### config.mk
export PLATFORM = ihp-sg13g2
export DESIGN_NAME = axi2mem_tcdm_rd_buf
export DESIGN_NICKNAME = d
export VERILOG_FILES = /design/src/rtl/axi2mem_pkg.sv /design/src/rtl/axi2mem_rd_fifo.sv /design/src/rtl/axi2mem_tcdm_rd_buf.sv
export SDC_FILE = /design/constraint.sdc
export NUM_CORES = 1
export LEC_CHECK = 0
export BUFFER_PORTS_ARGS = -buffer_cell sg13g2_buf_1
export CORE_MARGIN = 20
export CORE_UTILIZATION = 35
export DETAILED_ROUTE_END_ITERATION = 10
export PLACE_DENSITY = 0.51
export SYNTH_ARGS = -nofsm -noshare
export SYNTH_HDL_FRONTEND = slang
export SYNTH_HIERARCHICAL = 1
export SYNTH_SLANG_ARGS = --single-unit
export TNS_END_PERCENT = 5
### constraint.sdc
create_clock -name clk_i -period 1.8 [get_ports clk_i]
set_clock_uncertainty 0.1 [all_clocks]
set_input_delay 0.36 -clock clk_i [delete_from_list [all_inputs] [get_ports clk_i]]
set_output_delay 0.36 -clock clk_i [all_outputs]
set_load 0.005 [all_outputs]
### src/rtl/axi2mem_pkg.sv
// Shared types and helpers for the axi2mem TCDM read buffer.
// The tag id field is sized for the widest supported ID; narrower IDs are zero-extended.
package axi2mem_pkg;

  localparam int unsigned AXI2MEM_MAX_ID_WIDTH = 16;

  typedef struct packed {
    logic [AXI2MEM_MAX_ID_WIDTH-1:0] id;
    logic                            last;
  } axi2mem_tag_t;

  function automatic int unsigned axi2mem_cnt_width(input int unsigned max_outstanding);
    return $clog2(max_outstanding + 1);
  endfunction

endpackage

### src/rtl/axi2mem_rd_fifo.sv
// Synchronous FIFO with occupancy count; storage enable models a test-mode clock gate.
module axi2mem_rd_fifo
  import axi2mem_pkg::*;
#(
  parameter int unsigned WIDTH = 8,
  parameter int unsigned DEPTH = 4
) (
  input  logic                                  clk_i,
  input  logic                                  rst_ni,
  input  logic                                  test_en_i,
  input  logic                                  push_i,
  input  logic [WIDTH-1:0]                      data_i,
  input  logic                                  pop_i,
  output logic [WIDTH-1:0]                      data_o,
  output logic                                  full_o,
  output logic                                  empty_o,
  output logic [axi2mem_cnt_width(DEPTH)-1:0]   count_o
);

  localparam int unsigned AW = $clog2(DEPTH);
  localparam int unsigned CW = axi2mem_cnt_width(DEPTH);

  logic [WIDTH-1:0] mem [DEPTH];
  logic [AW-1:0]    wr_ptr, rd_ptr;
  logic [CW-1:0]    cnt;
  logic             clk_en;

  always_ff @(posedge clk_i or negedge rst_ni) begin
    if (!rst_ni) begin
      wr_ptr <= '0;
      rd_ptr <= '0;
      cnt    <= '0;
    end else begin
      if (push_i) wr_ptr <= wr_ptr + 1'b1;
      if (pop_i)  rd_ptr <= rd_ptr + 1'b1;
      case ({push_i, pop_i})
        2'b10:   cnt <= cnt + 1'b1;
        2'b01:   cnt <= cnt - 1'b1;
        default: cnt <= cnt;
      endcase
    end
  end

  // In test mode the gate is forced open, so the addressed entry reloads itself.
  assign clk_en = push_i | test_en_i;

  always_ff @(posedge clk_i) begin
    if (clk_en) mem[wr_ptr] <= push_i ? data_i : mem[wr_ptr];
  end

  assign data_o  = mem[rd_ptr];
  assign full_o  = (cnt == CW'(DEPTH));
  assign empty_o = (cnt == '0);
  assign count_o = cnt;

endmodule

### src/rtl/axi2mem_tcdm_rd_buf.sv
// TCDM read-port adapter: credit-limited issue, in-order tagged responses.
// Define AXI2MEM_RD_BYPASS_EN for a zero-cycle path from TCDM data to the response port.
module axi2mem_tcdm_rd_buf
  import axi2mem_pkg::*;
#(
  parameter int unsigned DATA_WIDTH      = 32,
  parameter int unsigned ADDR_WIDTH      = 32,
  parameter int unsigned ID_WIDTH        = 6,
  parameter int unsigned MAX_OUTSTANDING = 4
) (
  input  logic                                 clk_i,
  input  logic                                 rst_ni,
  input  logic                                 test_en_i,
  input  logic                                 trans_req_i,
  output logic                                 trans_gnt_o,
  input  logic [ADDR_WIDTH-1:0]                trans_add_i,
  input  logic [DATA_WIDTH/8-1:0]              trans_be_i,
  input  logic [ID_WIDTH-1:0]                  trans_id_i,
  input  logic                                 trans_last_i,
  output logic                                 data_req_o,
  input  logic                                 data_gnt_i,
  output logic [DATA_WIDTH-1:0]                data_dat_o,
  output logic [ID_WIDTH-1:0]                  data_id_o,
  output logic                                 data_last_o,
  output logic                                 tcdm_req_o,
  input  logic                                 tcdm_gnt_i,
  output logic [ADDR_WIDTH-1:0]                tcdm_add_o,
  output logic                                 tcdm_we_o,
  output logic [DATA_WIDTH/8-1:0]              tcdm_be_o,
  output logic [DATA_WIDTH-1:0]                tcdm_wdata_o,
  input  logic [DATA_WIDTH-1:0]                tcdm_r_rdata_i,
  input  logic                                 tcdm_r_valid_i,
  output logic [$clog2(MAX_OUTSTANDING+1)-1:0] outstanding_o
);

  localparam int unsigned CW = axi2mem_cnt_width(MAX_OUTSTANDING);

  axi2mem_tag_t        tag_push, tag_head;
  logic                tag_full, tag_empty;
  logic [CW-1:0]       tag_count, data_count;
  logic [DATA_WIDTH-1:0] data_head;
  logic                data_full, data_empty;
  logic                issue, pop, pending, rvalid_ok, data_push, data_pop;

  // The tag FIFO occupancy is exactly the credit count: pushed on issue, popped on response.
  assign tcdm_req_o    = trans_req_i & ~tag_full & rst_ni;
  assign issue         = tcdm_req_o & tcdm_gnt_i;
  assign trans_gnt_o   = issue;
  assign tcdm_add_o    = rst_ni ? trans_add_i : '0;
  assign tcdm_be_o     = tcdm_req_o ? trans_be_i : '0;
  assign tcdm_we_o     = 1'b1;
  assign tcdm_wdata_o  = '0;
  assign outstanding_o = tag_count;

  // Reads issued but not yet returned = tags held minus beats buffered.
  assign pending   = (tag_count != data_count);
  assign rvalid_ok = tcdm_r_valid_i & pending;

  always_comb begin
    tag_push      = '0;
    tag_push.id   = AXI2MEM_MAX_ID_WIDTH'(trans_id_i);
    tag_push.last = trans_last_i;
  end

  always_comb begin
    data_push  = rvalid_ok;
    data_req_o = ~data_empty;
    data_dat_o = data_empty ? '0 : data_head;
`ifdef AXI2MEM_RD_BYPASS_EN
    if (data_empty && rvalid_ok) begin
      data_req_o = 1'b1;
      data_dat_o = tcdm_r_rdata_i;
      data_push  = ~data_gnt_i;
    end
`endif
    pop         = data_req_o & data_gnt_i;
    data_pop    = pop & ~data_empty;
    data_id_o   = data_req_o ? ID_WIDTH'(tag_head.id) : '0;
    data_last_o = data_req_o & tag_head.last;
  end

  axi2mem_rd_fifo #(
    .WIDTH ($bits(axi2mem_tag_t)),
    .DEPTH (MAX_OUTSTANDING)
  ) i_tag_fifo (
    .clk_i     (clk_i),
    .rst_ni    (rst_ni),
    .test_en_i (test_en_i),
    .push_i    (issue),
    .data_i    (tag_push),
    .pop_i     (pop),
    .data_o    (tag_head),
    .full_o    (tag_full),
    .empty_o   (tag_empty),
    .count_o   (tag_count)
  );

  axi2mem_rd_fifo #(
    .WIDTH (DATA_WIDTH),
    .DEPTH (MAX_OUTSTANDING)
  ) i_data_fifo (
    .clk_i     (clk_i),
    .rst_ni    (rst_ni),
    .test_en_i (test_en_i),
    .push_i    (data_push),
    .data_i    (tcdm_r_rdata_i),
    .pop_i     (data_pop),
    .data_o    (data_head),
    .full_o    (data_full),
    .empty_o   (data_empty),
    .count_o   (data_count)
  );

  a_rvalid_pending: assert property (@(posedge clk_i) disable iff (!rst_ni)
    !(tcdm_r_valid_i && !pending)) else $error("TCDM read data with no read pending");
  a_data_no_overflow: assert property (@(posedge clk_i) disable iff (!rst_ni)
    !(data_push && data_full)) else $error("data FIFO overflow");
  a_tag_present: assert property (@(posedge clk_i) disable iff (!rst_ni)
    !(data_req_o && tag_empty)) else $error("response without tag");

endmodule
### ihp-sg13g2_excerpts/config.mk
# Excerpt of ihp-sg13g2/config.mk
# The design's config.mk overrides what is set with ?=.
export DONT_USE_CELLS += \
sg13g2_lgcp_1 \
sg13g2_sighold \
sg13g2_slgcp_1 \
sg13g2_dfrbp_2
export CORE_MARGIN ?= 17.5
export PLACE_DENSITY ?= 0.65
export MIN_ROUTING_LAYER    ?= Metal2
export MAX_ROUTING_LAYER    ?= Metal5
### ihp-sg13g2_excerpts/tech.lef
# Excerpt of ihp-sg13g2/lef/sg13g2_tech.lef
LAYER Metal1
  TYPE ROUTING ;
  DIRECTION HORIZONTAL ;
  PITCH 0.42 ;
  WIDTH 0.16 ;
END Metal1
LAYER Metal2
  TYPE ROUTING ;
  DIRECTION VERTICAL ;
  PITCH 0.48 ;
  WIDTH 0.20 ;
END Metal2
LAYER Metal3
  TYPE ROUTING ;
  DIRECTION HORIZONTAL ;
  PITCH 0.42 ;
  WIDTH 0.20 ;
END Metal3
LAYER Metal4
  TYPE ROUTING ;
  DIRECTION VERTICAL ;
  PITCH 0.48 ;
  WIDTH 0.20 ;
END Metal4
LAYER Metal5
  TYPE ROUTING ;
  DIRECTION HORIZONTAL ;
  PITCH 0.42 ;
  WIDTH 0.20 ;
END Metal5
# Excerpt of ihp-sg13g2/lef/sg13g2_stdcell.lef
SITE CoreSite
  CLASS CORE ;
  SIZE 0.48 BY 3.78 ;
END CoreSite
### ihp-sg13g2_excerpts/setRC.tcl
# Excerpt of ihp-sg13g2/setRC.tcl
# Resistance in kohm and capacitance in pF, per um of wire. Final timing uses extracted values instead.
set_layer_rc -layer Metal2 -resistance 2.53519E-03 -capacitance 1.69121E-04
set_layer_rc -layer Metal3 -resistance 1.54329E-03 -capacitance 1.82832E-04
set_layer_rc -layer Metal4 -resistance 6.31424E-04 -capacitance 1.66454E-04
set_layer_rc -layer Metal5 -resistance 6.84051E-04 -capacitance 8.57431E-05
set_wire_rc -signal -resistance 2.07259E-03 -capacitance 1.73072E-04
set_wire_rc -clock -resistance 2.48603E-03 -capacitance 1.44812E-04
### ihp-sg13g2_excerpts/cells.lib
/* Parts of the Liberty data used for synthesis and timing (excerpt, values as in the source). It
   holds, for a selection of cell families, the type with the most total area after synthesis. It
   also covers part of the worst setup path after layout. Some of that path's arcs have their delay
   table, with only the index points near the path's slews and loads. Of an arc's conditions, only
   those that set its delay on the path are kept. The other tables are samples, cut to their first
   index points. Other cells, attributes and tables are omitted. */
/* ihp-sg13g2/lib/sg13g2_stdcell_typ_1p20V_25C.lib */
library (sg13g2_stdcell_typ_1p20V_25C) {
  delay_model : table_lookup;
  capacitive_load_unit (1,pf);
  leakage_power_unit : "1pW";
  time_unit : "1ns";
  voltage_unit : "1V";
  nom_temperature : 25;
  nom_voltage : 1.2;
  operating_conditions (sg13g2_stdcell_typ_1p20V_25C) {
    process : 1;
    temperature : 25;
    voltage : 1.2;
  }
  lu_table_template (TIMING_DELAY_7x7ds1) {
    variable_1 : input_net_transition;
    variable_2 : total_output_net_capacitance;
  }
  power_lut_template (passive_POWER_7x1ds1) {
    variable_1 : input_transition_time;
  }
  cell (sg13g2_and2_1) {
    area : 9.072;
    cell_leakage_power : 137.61;
    pin (X) {
      direction : "output";
      function : "(A*B)";
      max_capacitance : 0.3;
    }
    pin (A) {
      direction : "input";
      capacitance : 0.00254256;
    }
    pin (B) {
      direction : "input";
      capacitance : 0.00253612;
    }
  }
  cell (sg13g2_buf_4) {
    area : 14.5152;
    pin (X) {
      direction : "output";
      function : "A";
      max_capacitance : 1.2;
      timing () {
        related_pin : "A";
        timing_sense : positive_unate;
        timing_type : combinational;
        cell_rise (TIMING_DELAY_7x7ds1) {
          index_1 ("0.0966, 0.174, 0.3294");
          index_2 ("0.001, 0.0936, 0.156");
          values ( \
            "0.112562, 0.189354, 0.233147", \
            "0.142069, 0.221334, 0.264958", \
            "0.186016, 0.270647, 0.313167" \
          );
        }
      }
    }
    pin (A) {
      direction : "input";
      capacitance : 0.00370215;
    }
  }
  cell (sg13g2_dfrbpq_1) {
    area : 48.9888;
    cell_leakage_power : 510.516;
    pin (Q) {
      direction : "output";
      function : "IQ";
      max_capacitance : 0.3;
    }
    pin (CLK) {
      direction : "input";
      capacitance : 0.00276968;
      internal_power () {
        rise_power (passive_POWER_7x1ds1) {
          index_1 ("0.0186, 0.0966, 0.174");
          values ( \
            "0.0110468, 0.0106605, 0.0106869" \
          );
        }
      }
    }
    pin (D) {
      direction : "input";
      capacitance : 0.00141962;
    }
    pin (RESET_B) {
      direction : "input";
      capacitance : 0.00508666;
    }
    ff (IQ,IQN) {
      clear : "RESET_B'";
      clocked_on : "CLK";
      next_state : "D";
    }
  }
  cell (sg13g2_dfrbpq_2) {
    area : 50.8032;
    pin (Q) {
      direction : "output";
      function : "IQ";
      max_capacitance : 0.6;
      timing () {
        related_pin : "CLK";
        timing_sense : non_unate;
        timing_type : rising_edge;
        cell_rise (TIMING_DELAY_7x7ds1) {
          index_1 ("0.0186, 0.0966");
          index_2 ("0.0468, 0.078, 0.1296");
          values ( \
            "0.239245, 0.282804, 0.354412", \
            "0.276785, 0.320311, 0.392013" \
          );
        }
      }
    }
    pin (CLK) {
      direction : "input";
      capacitance : 0.00277906;
    }
    pin (D) {
      direction : "input";
      capacitance : 0.00142328;
    }
    pin (RESET_B) {
      direction : "input";
      capacitance : 0.00513072;
    }
    ff (IQ,IQN) {
      clear : "RESET_B'";
      clocked_on : "CLK";
      next_state : "D";
    }
  }
  cell (sg13g2_mux2_1) {
    area : 18.144;
    cell_leakage_power : 246.339;
    pin (X) {
      direction : "output";
      function : "(!S*A0)+(S*A1)";
      max_capacitance : 0.3;
    }
    pin (A0) {
      direction : "input";
      capacitance : 0.00278055;
    }
    pin (A1) {
      direction : "input";
      capacitance : 0.00288461;
    }
    pin (S) {
      direction : "input";
      capacitance : 0.00505031;
    }
  }
  cell (sg13g2_mux4_1) {
    area : 38.1024;
    pin (X) {
      direction : "output";
      function : "(A0*(!S0*!S1))+(A1*(S0*!S1))+(A2*(!S0*S1))+(A3*(S0*S1))";
      max_capacitance : 0.3;
      timing () {
        related_pin : "S0";
        timing_sense : negative_unate;
        timing_type : combinational;
        when : "(A2 * !A3 * S1)";
        cell_fall (TIMING_DELAY_7x7ds1) {
          index_1 ("0.0186, 0.0966");
          index_2 ("0.001, 0.0234");
          values ( \
            "0.194835, 0.275779", \
            "0.234428, 0.315231" \
          );
        }
      }
    }
    pin (A0) {
      direction : "input";
      capacitance : 0.0027824;
    }
    pin (A1) {
      direction : "input";
      capacitance : 0.00275974;
    }
    pin (A2) {
      direction : "input";
      capacitance : 0.00278105;
    }
    pin (A3) {
      direction : "input";
      capacitance : 0.00284281;
    }
    pin (S0) {
      direction : "input";
      capacitance : 0.00824878;
    }
    pin (S1) {
      direction : "input";
      capacitance : 0.00501805;
    }
  }
  cell (sg13g2_nor2b_1) {
    area : 9.072;
    cell_leakage_power : 130.258;
    pin (Y) {
      direction : "output";
      function : "!(A+!B_N)";
      max_capacitance : 0.3;
      timing () {
        related_pin : "B_N";
        timing_sense : positive_unate;
        timing_type : combinational;
        cell_fall (TIMING_DELAY_7x7ds1) {
          index_1 ("0.0186, 0.0966");
          index_2 ("0.001, 0.0234, 0.039");
          values ( \
            "0.0589287, 0.112919, 0.147915", \
            "0.0923238, 0.147495, 0.182569" \
          );
        }
      }
    }
    pin (A) {
      direction : "input";
      capacitance : 0.00292348;
    }
    pin (B_N) {
      direction : "input";
      capacitance : 0.00226593;
    }
  }
}
==> After elaboration in Yosys (flattened, before gate mapping) <==
Memory sizes are Yosys's and may differ from the RTL's.
Index checks and enable logic that the tools add are counted.
Widths: inputs -> output; s select.
{ "totals": {"word_cells": 52, "mem_bits_rw": 196, "inputBits": 82, "mem_count": 2, "output_inout_bits": 114, "register_bits": 14} }
{ "op_classes": {"muxes": 12, "eq_ne": 8, "reduce_logical": 5, "addsub": 8, "bitwise_logic": 11} }
{ "memory_table": {"columns": ["memory", "depth", "width", "read_ports", "rd_ports_with_merged_regs", "wr", "line", "source"], "rows": [
  ["i_data_fifo.mem", 4, 32, 1, 0, 1, "axi2mem_rd_fifo.sv:23", "logic [WIDTH-1:0] mem [DEPTH];"],
  ["i_tag_fifo.mem", 4, 17, 1, 0, 1, "axi2mem_rd_fifo.sv:23", null]
]} }
{ "ops": {"columns": ["op", "n"], "rows": [
  ["$mux 32", 3],
  ["$mux 17", 1],
  ["$pmux 3 s2", 2],
  ["$add 2x1->2 const B", 4],
  ["$and 1x1->1", 7],
  ["$add 3x1->3 const B", 2],
  ["$mux 6", 1],
  ["$sub 3x1->3 const B", 2],
  ["$eq 2x1->1 const B", 2],
  ["$eq 2x2->1 const B", 2],
  ["$mux 1", 4],
  ["$mux 4", 1],
  ["$reduce_and 2->1", 2],
  ["$reduce_bool 2->1", 2],
  ["$eq 3x3->1 const B", 1],
  ["$logic_not 3->1", 1],
  ["$ne 3x3->1", 1],
  ["$ne 1x1->1 const B", 2],
  ["$not 1->1", 2],
  ["$or 1x1->1", 2]
]} }

==> Depth between registers and ports, before layout <==
{ "depth": {"word_depth": 9, "depth_mapped": 11, "mapped_depth_nobuf": 8} }

==> By module <==
Netlist, hierarchy kept.
{ "modules_own_cells": {"columns": ["module", "cells_per_inst", "area_per_inst_um2", "n_inst", "seq_area_each_um2"], "rows": [
  ["axi2mem_rd_fifo (i_data_fifo)", 345, 10846.4, 1, 6613.5],
  ["axi2mem_rd_fifo (i_tag_fifo)", 197, 6031.0, 1, 3674.2],
  ["axi2mem_tcdm_rd_buf", 130, 1141.3, 1, 0.0]
]} }

==> Worst setup path after synthesis <==
Ideal clock, no wire load.
{ "synth_path": {"path_type": "in2reg", "start": "in rst_ni", "end": "mem i_tag_fifo/mem[0][10] (netlist name)", "path_slack_ns": 0.128, "t_required_ns": 1.578, "path_stages": 9, "arrival_ns": 1.450, "n_path_buf": 4, "setup_ns": 0.122, "cell_sequence": "buf_8 -> and3_1 -> buf_2 -> and2_1 -> buf_16 -> inv_8 -> nor3_2 -> buf_8 -> mux2_1"} }
{ "synth_between": {"elab_chain_cells": 6, "elab_cells_between_ends": 7, "cone_classes": "eq/ne: 1; mux: 2; bitwise: 3; reduce/logical: 1"} }
{ "synth_lines": {"columns": ["item", "line", "source"], "rows": [
  ["from (decl)", "axi2mem_tcdm_rd_buf.sv:12", "input logic rst_ni,"],
  ["$and 1x1->1 (*)", "axi2mem_tcdm_rd_buf.sv:46", "assign tcdm_req_o = trans_req_i & ~tag_full & rst_ni;"],
  ["named net tcdm_req_o", "axi2mem_tcdm_rd_buf.sv:25", "output logic tcdm_req_o,"],
  ["$and 1x1->1 (*)", "axi2mem_tcdm_rd_buf.sv:47", "assign issue = tcdm_req_o & tcdm_gnt_i;"],
  ["named net trans_gnt_o", "axi2mem_tcdm_rd_buf.sv:15", "output logic trans_gnt_o,"],
  ["$or 1x1->1", "axi2mem_rd_fifo.sv:45", "assign clk_en = push_i | test_en_i;"],
  ["$mux 1 (2 in series)", "axi2mem_rd_fifo.sv:48", "if (clk_en) mem[wr_ptr] <= push_i ? data_i : mem[wr_ptr];"],
  ["$reduce_and 2->1 (no source line) (*)", null, null],
  ["to (decl)", "axi2mem_rd_fifo.sv:23", null]
]} }
The timed path passes the listed nets; every way through them passes the cells marked *.

==> Worst setup path in the final report <==
{ "layout_path": {"start": "reg i_data_fifo.rd_ptr[0]", "end": "out data_dat_o[29]"} }
{ "layout_between": {"elab_chain_cells": 2} }
{ "layout_lines": {"columns": ["item", "line", "source"], "rows": [
  ["from (decl)", "axi2mem_rd_fifo.sv:24", "logic [AW-1:0] wr_ptr, rd_ptr;"],
  ["from (signal assigned)", "axi2mem_rd_fifo.sv:35", "if (pop_i) rd_ptr <= rd_ptr + 1'b1;"],
  ["$mem_v2 4x32", null, null],
  ["named net data_head[29]", "axi2mem_tcdm_rd_buf.sv:41", "logic [DATA_WIDTH-1:0] data_head;"],
  ["$mux 32", "axi2mem_tcdm_rd_buf.sv:68", "data_dat_o = data_empty ? '0 : data_head;"],
  ["to (decl)", "axi2mem_tcdm_rd_buf.sv:22", "output logic [DATA_WIDTH-1:0] data_dat_o,"]
]} }
The timed path passes the listed nets, and every way through them passes these cells.

==> Use of the excerpt's cells after synthesis <==
{ "synth_cells_by_type": {"columns": ["lib_cell", "n", "total_area_um2"], "rows": [
  ["dfrbpq_1", 210, 10287.6],
  ["mux2_1", 187, 3392.9],
  ["mux4_1", 49, 1867.0],
  ["nor2b_1", 46, 417.3],
  ["and2_1", 42, 381.0],
  ["buf_4", 8, 116.1],
  ["types not in the excerpt (23)", 130, 1556.7],
  ["total", 672, 18018.7]
]} }

==> Slew, load and delay along the final worst setup path <==
Extracted parasitics: loads include the wires, and delays are computed at the effective capacitance, not at the whole load.
{ "layout_path_start": {"path_type": "reg2out", "launch_clk_at_ns": 0.3650} }
{ "layout_arcs": {"columns": ["lib_cell", "arc", "edge_in_out", "wire_delay_in_ns", "input_slew_ns", "fanout", "load_cap_pF", "arc_delay_ns", "t_out_ns"], "rows": [
  ["dfrbpq_2", "CLK->Q", "rise->rise", 0.0000, 0.0249, 7, 0.0710, 0.2749, 0.6398],
  ["buf_4", "A->X", "rise->rise", 0.0009, 0.1503, 5, 0.0663, 0.1874, 0.8281],
  ["mux4_1", "S0->X", "rise->fall", 0.0009, 0.0837, 1, 0.0092, 0.2573, 1.0863],
  ["nor2b_1", "B_N->Y", "fall->fall", 0.0002, 0.0557, 1, 0.0033, 0.0805, 1.1670],
  ["buf_1", "A->X", "fall->fall", 0.0000, 0.0309, 1, 0.0102, 0.0806, 1.2476]
]} }
{ "layout_path_end": {"arrival_ns": 1.2478, "t_required_ns": 1.3400, "path_slack_ns": 0.0922} }

==> impl_metrics.py <==
metrics = {
    "run_status": {
        "outcome": "finished, violations left",
        "violations": "max-fanout violations",
    },
    "routing": {
        "drc": 0,
        "routed_wl_microns": 29700,
        "dr_wl_metal3_microns": 14300,
        "drtIter0Drc": 155,
        "viasPerCell": 5.21,
        "dr.pass1.iters": 4,
        "via_count": 5026,
        "wire_per_inst_microns": 30.7,
        "route.metal4.wl_microns": 163,
        "wl_metal2_microns": 15200,
        "postRouteAntennaNets": 0,
    },
    "global_route": {
        "globalRouteOverflowTotal": 0,
        "antenna_found_initial": 0,
        "grt_pass1_vias": 5655,
        "grt_first_pass_wirelength_microns": 44400,
        "globalRouteTotalUtil": 0.0646,
        "grt_max_degree": 17,
    },
    "floorplan": {
        "num_rows": 53,
        "die_h_microns": 246,
        "num_tap_cells": 0,
        "die_w_microns": 246,
        "initial_core_util": 0.361,
        "io_pins": 196,
        "core_sq_um": 41300,
        "die_area_sq_um": 60700,
    },
    "critical_path": {
        "r2r_cells": 7,
        "end_kind": "primary output",
        "path_max_fanout": 7,
        "timing.rr.end": "i_data_fifo/mem[2][29]$_DFFE_PP_",
        "crit_end": "data_dat_o[29]",
        "r2r_slack_ps": 240,
        "crit_start": "i_data_fifo/rd_ptr[0]$_DFFE_PN0P_",
        "startpoint_type": "flip-flop",
        "crit_type": "flip-flop to primary output",
        "cp_data_required_time_ps": 1340,
        "worst_ep_arrival_time_ps": 1250,
        "reg2reg_from": "i_data_fifo/count_o[1]$_DFFE_PN0P_",
    },
    "finish": {
        "register_area_sq_um": 8340,
        "n_fill_cell": 2355,
        "post-route-util": 0.456,
        "layout_commonest_cell": "buf_1",
        "syn_to_final_growth_pct": 26.2,
        "nNetsFinal": 1039,
        "multi_input_comb_area_sq_um": 5640,
        "num_antenna_cells": 0,
        "fin_area_sq_um": 18800,
        "drive_above_1_share": 0.109,
        "layout_common_cells": "186 x buf_1, 165 x dfrbpq_1, 157 x tiehi, 147 x mux2_1",
        "instances_no_fill": 965,
    },
    "cts": {
        "cts_setup_buffers": 0,
        "clock_latency_ps": 370,
        "htreeDepth": 5,
        "max-clock-path-buffers": 3,
        "cts.sinks": 170,
        "clk_pin_slew_ps": 30,
        "cts_hold_buf": 0,
        "cts_tree": "built",
        "cts_root_buf": "buf_8",
        "cts_buffers": 49,
    },
    "logic_synthesis": {
        "yosysWarningCount": 5,
        "synthCells": 579,
        "avgSynthCellArea_sq_um": 25.8,
        "synth.cell_area_sq_um": 14900,
    },
    "placed_design": {
        "dp_hpwl_microns": 23300,
        "dp_cells": 906,
        "port-buffer-count": 161,
        "placed_area_sq_um": 17200,
        "gp_congestion": 0.659,
    },
    "power": {
        "ir_drop_uv": 18700,
        "switching_power_mw": 3.78,
        "total_power_mw": 17.5,
        "comb_power_share": 0.289,
        "leakagePower_nw": 1540,
        "intPower_mw": 13.7,
        "netSwitchingFraction": 0.216,
        "pwr-share-clk": 0.222,
        "pwr-share-seq": 0.490,
        "power.density_nw_per_um2": 931,
    },
    "timing": {
        "hold_viol_final": 0,
        "tightest_slew_ps": 299,
        "slew_viol_final": 0,
        "slew_headroom": 0.881,
        "setup_violations": 0,
        "drv_fanout": 1,
        "fin_crit_sh": 0.949,
        "max_freq_ghz": 0.586,
        "rsz0062_at_grt": "true",
        "min_period_ps": 1710,
    },
    "flow_run": {
        "maxCapViolations": 0,
    },
    "worst_hold_path": {
        "hold_path_class": "input port to flip-flop",
    },
}
## repair_timing
action / CTS / global route
setup endpoints to repair: 32 / 42
gates resized for setup: 8 / 9
pin swaps: 0 / 0
## through the flow
stage / setup TNS [ps] / worst slack (ps) / hold WS (ps)
after global placement: 0 / 174 / 201
after global routing: -74.1 / -25.9 / 91.4
after detailed placement: 0 / 170 / 200
final: 0 / 92.2 / 124
after floorplan: 0 / 258 / 178
after CTS: -3.67 / -1.46 / 96.1
## worst min-delay path by stage
stage / slack, ps / start / endpoint / depth (start not counted)
after global routing: 90 / tcdm_r_rdata_i[11] / i_data_fifo/mem[1][11]$_DFFE_PP_ / 2
after global placement: 200 / i_data_fifo/count_o[2]$_DFFE_PN0P_ / i_data_fifo/count_o[2]$_DFFE_PN0P_ / 1
after CTS: 100 / tcdm_r_rdata_i[23] / i_data_fifo/mem[1][23]$_DFFE_PP_ / 2
after floorplan: 180 / i_data_fifo/count_o[2]$_DFFE_PN0P_ / i_data_fifo/count_o[2]$_DFFE_PN0P_ / 1
after detailed placement: 200 / i_data_fifo/count_o[2]$_DFFE_PN0P_ / i_data_fifo/count_o[2]$_DFFE_PN0P_ / 1
final: 120 / tcdm_r_rdata_i[19] / i_data_fifo/mem[3][19]$_DFFE_PP_ / 2
## state kept, by name, indices dropped and copies added (netlist names)
signal,cells
i_data_fifo/mem,128
i_data_fifo/wr_ptr,2
i_tag_fifo/count_o,3
i_tag_fifo/wr_ptr,2
i_data_fifo/count_o,3
i_tag_fifo/rd_ptr,2
i_tag_fifo/mem,28
i_data_fifo/rd_ptr,2
## critical path, stage by stage, from the launching register on
cell and delay [ps]:
dfrbpq_2 270, buf_4 190, mux4_1 260, nor2b_1 80, buf_1 80
## per-layer routing
layer   global-route usage  share of wire
Metal2               0.152           0.51
Metal3               0.111           0.48
Metal4                   0         0.0055
Metal5                   0              0
## layout make-up
type                    count  area share
multi-input cells         324       0.300
tie cells                 189      0.0729
inverters                   4     0.00251
flip-flops and latches    170       0.443
clock inverters            10     0.00289
repair buffers            219      0.0989
clock buffers              49      0.0799
## power groups by stage
stage	clock network, mW	registers, mW	logic [mW]
2_1_floorplan	0	8.23	4.00
3_3_place_gp	0	8.54	5.10
3_5_place_dp	0	8.63	5.12
4_1_cts	3.95	8.60	5.19
5_1_grt	4.12	8.76	5.55
6_report	3.88	8.57	5.06
Note: power is estimated with default switching activity, not from simulation.
